File: config.mk
export PLATFORM = ihp-sg13g2
export DESIGN_NAME = branch_unit_mc
export DESIGN_NICKNAME = d
export VERILOG_FILES = /design/src/rtl/ariane_pkg.sv /design/src/rtl/branch_upd_fifo.sv /design/src/rtl/branch_unit_mc.sv
export SDC_FILE = /design/constraint.sdc
export NUM_CORES = 2
export LEC_CHECK = 0
export BUFFER_PORTS_ARGS = -buffer_cell sg13g2_buf_4
export CORE_MARGIN = 25
export CORE_UTILIZATION = 65
export CTS_CLUSTER_SIZE = 4
export DETAILED_ROUTE_END_ITERATION = 12
export PLACE_DENSITY = 0.92
export SLEW_MARGIN = 10
export SYNTH_ARGS = -nofsm -noshare
export SYNTH_HDL_FRONTEND = slang
export SYNTH_SLANG_ARGS = --single-unit
File: constraint.sdc
create_clock -name clk_i -period 10 [get_ports clk_i]
set_input_delay 3 -clock clk_i [delete_from_list [all_inputs] [get_ports clk_i]]
set_output_delay 3 -clock clk_i [all_outputs]
set_load 0.005 [all_outputs]
File: src/rtl/ariane_pkg.sv
// Shared types for branch resolution: operation/control-flow enums, predictor
// update record and the per-port resolve function.
package ariane_pkg;

    localparam int BpVlen = 64;

    typedef enum logic [1:0] {BR_COND, JAL, JALR} br_op_t;

    typedef enum logic [2:0] {NoCF, Branch, Jump, JumpR, Return} cf_t;

    typedef enum logic {ST_RUN, ST_HALT} br_state_e;

    typedef struct packed {
        logic [BpVlen-1:0] pc;
        logic [BpVlen-1:0] target;
        logic              is_taken;
        cf_t               cf_type;
    } bp_update_t;

    typedef struct packed {
        logic [BpVlen-1:0] next_pc;
        logic [BpVlen-1:0] target;
        logic [BpVlen-1:0] redirect;
        logic              taken;
        logic              mispredict;
        logic              ex;
    } br_res_t;

    function automatic br_res_t br_resolve(
        input br_op_t            op,
        input logic [BpVlen-1:0] pc,
        input logic [BpVlen-1:0] opa,
        input logic [BpVlen-1:0] imm,
        input logic              is_comp,
        input logic              comp_res,
        input cf_t               pred_cf,
        input logic [BpVlen-1:0] pred_addr,
        input logic              rvc
    );
        br_res_t r;
        logic    misp_raw;
        r.next_pc = pc + (is_comp ? BpVlen'(2) : BpVlen'(4));
        r.target  = ((op == JALR) ? opa : pc) + imm;
        if (op == JALR) begin
            r.target[0] = 1'b0;
        end
        r.taken = (op == BR_COND) ? comp_res : 1'b1;
        case (op)
            BR_COND: misp_raw = (comp_res != (pred_cf == Branch));
            JALR:    misp_raw = (pred_cf == NoCF) || (r.target != pred_addr);
            default: misp_raw = 1'b0;
        endcase
        // A faulting instruction traps instead of redirecting.
        r.ex         = r.taken && (r.target[0] || (!rvc && r.target[1]));
        r.mispredict = misp_raw && !r.ex;
        r.redirect   = r.taken ? r.target : r.next_pc;
        return r;
    endfunction

endpackage

File: src/rtl/branch_upd_fifo.sv
// Multi-push, single-pop first-word-fall-through FIFO; valid push lanes are
// packed into consecutive slots in lane order.
module branch_upd_fifo #(
    parameter int  Depth = 4,
    parameter int  PushW = 2,
    parameter type T     = logic,
    localparam int AddrW = $clog2(Depth),
    localparam int CntW  = AddrW + 1
) (
    input  logic             clk_i,
    input  logic             rst_ni,
    input  logic [PushW-1:0] push_i,
    input  T     [PushW-1:0] push_data_i,
    input  logic             pop_i,
    output logic             valid_o,
    output T                 data_o,
    output logic [CntW-1:0]  free_o
);

    T     [Depth-1:0] mem_q, mem_d;
    logic [AddrW-1:0] wr_ptr_q, wr_ptr_d, rd_ptr_q, rd_ptr_d;
    logic [CntW-1:0]  cnt_q, cnt_d;
    logic [CntW-1:0]  npush;
    logic [AddrW-1:0] slot;
    logic             pop;

    assign valid_o = (cnt_q != '0);
    assign data_o  = valid_o ? mem_q[rd_ptr_q] : '0;
    assign free_o  = CntW'(Depth) - cnt_q;
    assign pop     = valid_o && pop_i;

    always_comb begin
        mem_d = mem_q;
        slot  = wr_ptr_q;
        npush = '0;
        for (int i = 0; i < PushW; i++) begin
            if (push_i[i]) begin
                mem_d[slot] = push_data_i[i];
                slot        = slot + AddrW'(1);
                npush       = npush + CntW'(1);
            end
        end
        wr_ptr_d = slot;
        rd_ptr_d = rd_ptr_q + AddrW'(pop);
        cnt_d    = cnt_q + npush - CntW'(pop);
    end

    always_ff @(posedge clk_i or negedge rst_ni) begin
        if (!rst_ni) begin
            wr_ptr_q <= '0;
            rd_ptr_q <= '0;
            cnt_q    <= '0;
        end else begin
            wr_ptr_q <= wr_ptr_d;
            rd_ptr_q <= rd_ptr_d;
            cnt_q    <= cnt_d;
        end
    end

    always_ff @(posedge clk_i) begin
        mem_q <= mem_d;
    end

    a_no_overflow: assert property (@(posedge clk_i) disable iff (!rst_ni)
        cnt_d <= CntW'(Depth));

endmodule

File: src/rtl/branch_unit_mc.sv
// Multi-port branch resolution: registered writeback/redirect, oldest-mispredict
// arbitration with halt-until-flush, and a buffered predictor-update queue.
module branch_unit_mc
    import ariane_pkg::*;
#(
    parameter int NrBrPorts   = 2,
    parameter int VLEN        = BpVlen,
    parameter int TransIdBits = 3,
    parameter int UpdDepth    = 4,
    parameter bit RVC         = 1'b1
) (
    input  logic                                  clk_i,
    input  logic                                  rst_ni,
    input  logic                                  flush_i,
    input  logic [NrBrPorts-1:0]                  valid_i,
    input  br_op_t [NrBrPorts-1:0]                op_i,
    input  logic [NrBrPorts-1:0][TransIdBits-1:0] trans_id_i,
    input  logic [NrBrPorts-1:0][VLEN-1:0]        pc_i,
    input  logic [NrBrPorts-1:0][VLEN-1:0]        operand_a_i,
    input  logic [NrBrPorts-1:0][VLEN-1:0]        imm_i,
    input  logic [NrBrPorts-1:0]                  is_compressed_i,
    input  logic [NrBrPorts-1:0]                  comp_res_i,
    input  cf_t [NrBrPorts-1:0]                   pred_cf_i,
    input  logic [NrBrPorts-1:0][VLEN-1:0]        pred_addr_i,
    output logic                                  ready_o,
    output logic [NrBrPorts-1:0]                  result_valid_o,
    output logic [NrBrPorts-1:0][VLEN-1:0]        result_o,
    output logic [NrBrPorts-1:0][TransIdBits-1:0] result_id_o,
    output logic [NrBrPorts-1:0]                  ex_valid_o,
    output logic                                  mispredict_o,
    output logic [VLEN-1:0]                       redirect_pc_o,
    output logic                                  resolve_branch_o,
    output logic                                  upd_valid_o,
    input  logic                                  upd_ready_i,
    output bp_update_t                            upd_o
);

    localparam int CntW = $clog2(UpdDepth) + 1;

    br_state_e state_q, state_d;
    br_res_t    [NrBrPorts-1:0] res;
    bp_update_t [NrBrPorts-1:0] upd_entry;
    logic [NrBrPorts-1:0] act, push;
    logic                 hit;
    logic [VLEN-1:0]      redir;
    logic [CntW-1:0]      fifo_free;

    logic [NrBrPorts-1:0]                  result_valid_q, result_valid_d;
    logic [NrBrPorts-1:0][VLEN-1:0]        result_q, result_d;
    logic [NrBrPorts-1:0][TransIdBits-1:0] result_id_q, result_id_d;
    logic [NrBrPorts-1:0]                  ex_valid_q, ex_valid_d;
    logic                                  mispredict_q, mispredict_d;
    logic [VLEN-1:0]                       redirect_pc_q, redirect_pc_d;
    logic                                  resolve_q, resolve_d;

    assign ready_o = (state_q == ST_RUN) && (fifo_free >= CntW'(NrBrPorts));
    // A flush in the same cycle drops the inputs entirely.
    assign act = valid_i & {NrBrPorts{ready_o && !flush_i}};

    // Resolve stage: walk ports oldest first; everything after the first mispredict is squashed.
    always_comb begin
        hit            = 1'b0;
        redir          = '0;
        push           = '0;
        upd_entry      = '0;
        result_valid_d = '0;
        result_d       = '0;
        result_id_d    = '0;
        ex_valid_d     = '0;
        for (int i = 0; i < NrBrPorts; i++) begin
            res[i] = br_resolve(op_i[i], pc_i[i], operand_a_i[i], imm_i[i], is_compressed_i[i],
                                comp_res_i[i], pred_cf_i[i], pred_addr_i[i], RVC);
            if (act[i] && !hit) begin
                result_valid_d[i]      = 1'b1;
                result_d[i]            = res[i].next_pc;
                result_id_d[i]         = trans_id_i[i];
                ex_valid_d[i]          = res[i].ex;
                push[i]                = (op_i[i] == BR_COND) || ((op_i[i] == JALR) && res[i].mispredict);
                upd_entry[i].pc        = pc_i[i];
                upd_entry[i].target    = res[i].target;
                upd_entry[i].is_taken  = res[i].taken;
                if (op_i[i] == BR_COND) begin
                    upd_entry[i].cf_type = Branch;
                end else begin
                    upd_entry[i].cf_type = (pred_cf_i[i] == Return) ? Return : JumpR;
                end
                if (res[i].mispredict) begin
                    hit   = 1'b1;
                    redir = res[i].redirect;
                end
            end
        end
        mispredict_d  = hit;
        redirect_pc_d = redir;
        resolve_d     = |act;
    end

    always_comb begin
        state_d = state_q;
        case (state_q)
            ST_RUN:  if (hit) state_d = ST_HALT;
            ST_HALT: if (flush_i) state_d = ST_RUN;
            default: state_d = ST_RUN;
        endcase
    end

    // Output stage: one-cycle registered view of the resolve stage.
    always_ff @(posedge clk_i or negedge rst_ni) begin
        if (!rst_ni) begin
            state_q        <= ST_RUN;
            result_valid_q <= '0;
            result_q       <= '0;
            result_id_q    <= '0;
            ex_valid_q     <= '0;
            mispredict_q   <= 1'b0;
            redirect_pc_q  <= '0;
            resolve_q      <= 1'b0;
        end else begin
            state_q        <= state_d;
            result_valid_q <= result_valid_d;
            result_q       <= result_d;
            result_id_q    <= result_id_d;
            ex_valid_q     <= ex_valid_d;
            mispredict_q   <= mispredict_d;
            redirect_pc_q  <= redirect_pc_d;
            resolve_q      <= resolve_d;
        end
    end

    assign result_valid_o   = result_valid_q;
    assign result_o         = result_q;
    assign result_id_o      = result_id_q;
    assign ex_valid_o       = ex_valid_q;
    assign mispredict_o     = mispredict_q;
    assign redirect_pc_o    = redirect_pc_q;
    assign resolve_branch_o = resolve_q;

    branch_upd_fifo #(
        .Depth (UpdDepth),
        .PushW (NrBrPorts),
        .T     (bp_update_t)
    ) u_upd_fifo (
        .clk_i       (clk_i),
        .rst_ni      (rst_ni),
        .push_i      (push),
        .push_data_i (upd_entry),
        .pop_i       (upd_ready_i),
        .valid_o     (upd_valid_o),
        .data_o      (upd_o),
        .free_o      (fifo_free)
    );

    a_valid_needs_ready: assert property (@(posedge clk_i) disable iff (!rst_ni)
        (|valid_i && !flush_i) |-> ready_o);

endmodule
==> flow_metrics.tcl <==
set metrics [dict create \
    min_period_ns 9.45 \
    worst_setup_path_end_kind "flip-flop" \
    relSlewSlack 0.607 \
    fillerInstances 6885 \
    drv_slew 0 \
    hp-class "flip-flop to flip-flop" \
    rrSetupSlack_ns 5.66 \
    fin_cells 9537 \
    hold_violations 0 \
    violations "fanout limit" \
    setup_ws_ns 0.551 \
    reg2regPathDepth 16 \
    path_clk_slew_ns 0.02 \
    rows 112 \
    rsz0062_at_grt "false" \
    seqCellArea_sq_um 36300 \
    grtUsageTotal 0.250 \
    via_count 75716 \
    wire_per_inst_um 48.5 \
    synth_area_per_cell_sq_um 13.9 \
    dr.pass1.iters 8 \
    power_switching_uw 4750 \
    io_pins 876 \
    cp_top_family "compound AO/OA/AOI/OAI gates" \
    initial_utilization 0.657 \
    post-place-ws_ns 0.678 \
    layout-drive-gt1-share 0.127 \
    taps 0 \
    finClkSkew_ns 0.0215 \
    final_cell_area_sq_um 138000 \
    antenna_found_initial 1 \
    whs_path_depth 1 \
    die_h_um 477 \
    h-tree-depth 5 \
    p_int_uw 11200 \
    syn_to_final_growth_pct 16.3 \
    gp_congestion 0.676 \
    cap_viol_max_count 0 \
    fmax_ghz 0.106 \
    vias_per_cell 7.94 \
    cts_buffer_depth 4 \
    finalCritPeriodShare 0.945 \
    mostFrequentLayoutCells "nand2_1, buf_4, o21ai_1" \
    hold_buffers 0 \
    power.density_nw_per_um2 115 \
    synth_seq_cells 740 \
    synthCells 8513 \
    cp_slowest_stage_delay_ns 0.52 \
    cts-root-buf "buf_16" \
    nNetsFinal 10069 \
    wirelength_um 462000 \
    die_area_sq_um 228000 \
    grt_pass1_wl_um 631000 \
    power_uw 15900 \
    drv_fanout 1 \
    gr-total-overflow 0 \
    worstPathArrival_ns 9.74 \
    hpwlAfterDp_um 354000 \
    numPortBuffers 875 \
    syn-cell-area_sq_um 119000 \
    holdPathEnd "u_upd_fifo.mem_q[291]$_DFF_P_" \
    ir_worst_vdd_v 0.00501 \
    yosysWarnings 1 \
    setup_viol 0 \
    postPlaceCellArea_sq_um 127000 \
    grt_start_max_net_pins 17 \
    post_cts_resized 0 \
    startpoint_type "input port" \
    first_iter_violations 11028 \
    die_x_um 477 \
    cts_setup_buffers 0 \
    ys_seq_area_frac 0.305 \
    cts_buffers 234 \
    pwr-share-comb 0.323 \
    grt_pass1_vias 69252 \
    worstPathMaxFanout 8 \
    pwr-share-seq 0.369 \
    hold_path.startpoint "u_upd_fifo.mem_q[291]$_DFF_P_" \
    setup_tns_ns 0 \
    crit_type "input port to flip-flop" \
    p_leak_uw 3.92 \
    clk_latency_ns 0.43 \
    dp.cells 9295 \
    slowest_stage "xnor2_1" \
    status "finished with violations" \
    worst_r2r_startpoint "u_upd_fifo.cnt_q[0]$_DFF_PN0_" \
    core_sq_um 181000 \
    worst_pin_slew_ns 0.986 \
    multi_input_area_sq_um 67800 \
    r2r_end "u_upd_fifo.mem_q[447]$_DFF_P_" \
    critPathBufInv 8 \
    ant_nets 0 \
    required_ns 10.29 \
    drc 0 \
    cp_common_cell "buf_1" \
    yosysUniqueCellTypes 43 \
    switching_share 0.298 \
    cts_tree "built" \
    final_common_cell "nand2_1" \
    clkPwrFrac 0.308 \
    cts_sinks 740 \
]
## routing by layer
metal   up-vias  GRT usage  routed length [um]
Metal3     9067      0.363              182000
Metal2    34559      0.518              166000
Metal4     1218      0.125               98600
Metal5        -     0.0198               15700
Metal1    30872          -                   -
## cells by family (layout without fill, tap and decap cells)
logic type      count (synthesis)  in the layout  share of synthesized area
simple gates                 3395           3395                      0.250
compound gates               1869           1869                      0.167
buf+inv                      1559           2055                      0.123
flops                         740            740                      0.305
mux                           524            524                      0.102
xor+xnor                      425            425                     0.0520
other cells                     1            529                  0.0000612
## state kept, by name, indices dropped and copies added, names as in the netlist
signal and cells:
ex_valid_o 2, mispredict_o 1, redirect_pc_o 64, resolve_branch_o 1, result_id_o 6, result_o 128, result_valid_o 2, state_q 1
u_upd_fifo.cnt_q 3, u_upd_fifo.mem_q 528, u_upd_fifo.rd_ptr_q 2, u_upd_fifo.wr_ptr_q 2
## area by class of cell
class | instances | share of cell area
diodes | 1 | 0.0000394
repair buffers | 1592 | 0.130
flip-flops and latches | 740 | 0.263
inverters | 222 | 0.00878
clock buffers | 241 | 0.0792
tie cells | 528 | 0.0278
multi-input cells | 6213 | 0.491
## per-stage QoR
step,util,hold WS (ns)
floorplan,-,0.278
global placement,0.704,0.290
detailed placement,0.704,0.301
CTS,0.764,0.307
global route,0.764,0.312
finish,0.764,0.308
## cell usage after synthesis, drive strengths merged
library cell     n  area (sq um)
a21o           576          7320
buf           1337         13400
a221oi         120          1740
xnor2          296          4300
mux4           132          5030
and2           328          2980
nand3b          30           381
or3             26           330
nand2b         127          1170
inv            222          1210
dfrbpq         740         36300
nor4           103          1320
tiehi            1          7.26
or4             39           566
and4            56           813
a22oi           51           553
mux2           392          7120
nand2          984          7160
nor2b          205          1870
a21oi          249          2320
or2            172          1560
nor2           567          4130
nand3          455          4130
and3            56           711
nand4          106          1150
xor2           129          1870
nor3           141          1390
o21ai          873          7920
## power by group through the flow
| stage | Sequential [uW] | Combinational, uW | Clock (uW) |
|---|---|---|---|
| 3_3_place_gp | 5760 | 4670 | 0 |
| 2_1_floorplan | 5630 | 3100 | 0 |
| 5_1_grt | 5900 | 5290 | 4970 |
| 4_1_cts | 5830 | 4960 | 4830 |
| 6_report | 5880 | 5150 | 4910 |
| 3_5_place_dp | 5800 | 4780 | 0 |
## worst max path at each step
| stage | start | to | cells after the start |
|---|---|---|---|
| 6_report | op_i[1] | u_upd_fifo.mem_q[84]$_DFF_P_ | 25 |
| 2_1_floorplan | op_i[1] | u_upd_fifo.mem_q[163]$_DFF_P_ | 31 |
| 3_5_place_dp | op_i[1] | u_upd_fifo.mem_q[81]$_DFF_P_ | 25 |
| 3_3_place_gp | op_i[1] | u_upd_fifo.mem_q[223]$_DFF_P_ | 25 |
| 4_1_cts | op_i[1] | u_upd_fifo.mem_q[84]$_DFF_P_ | 25 |
| 5_1_grt | op_i[1] | u_upd_fifo.mem_q[84]$_DFF_P_ | 25 |
No activity file was read; power rests on OpenSTA's default activity.
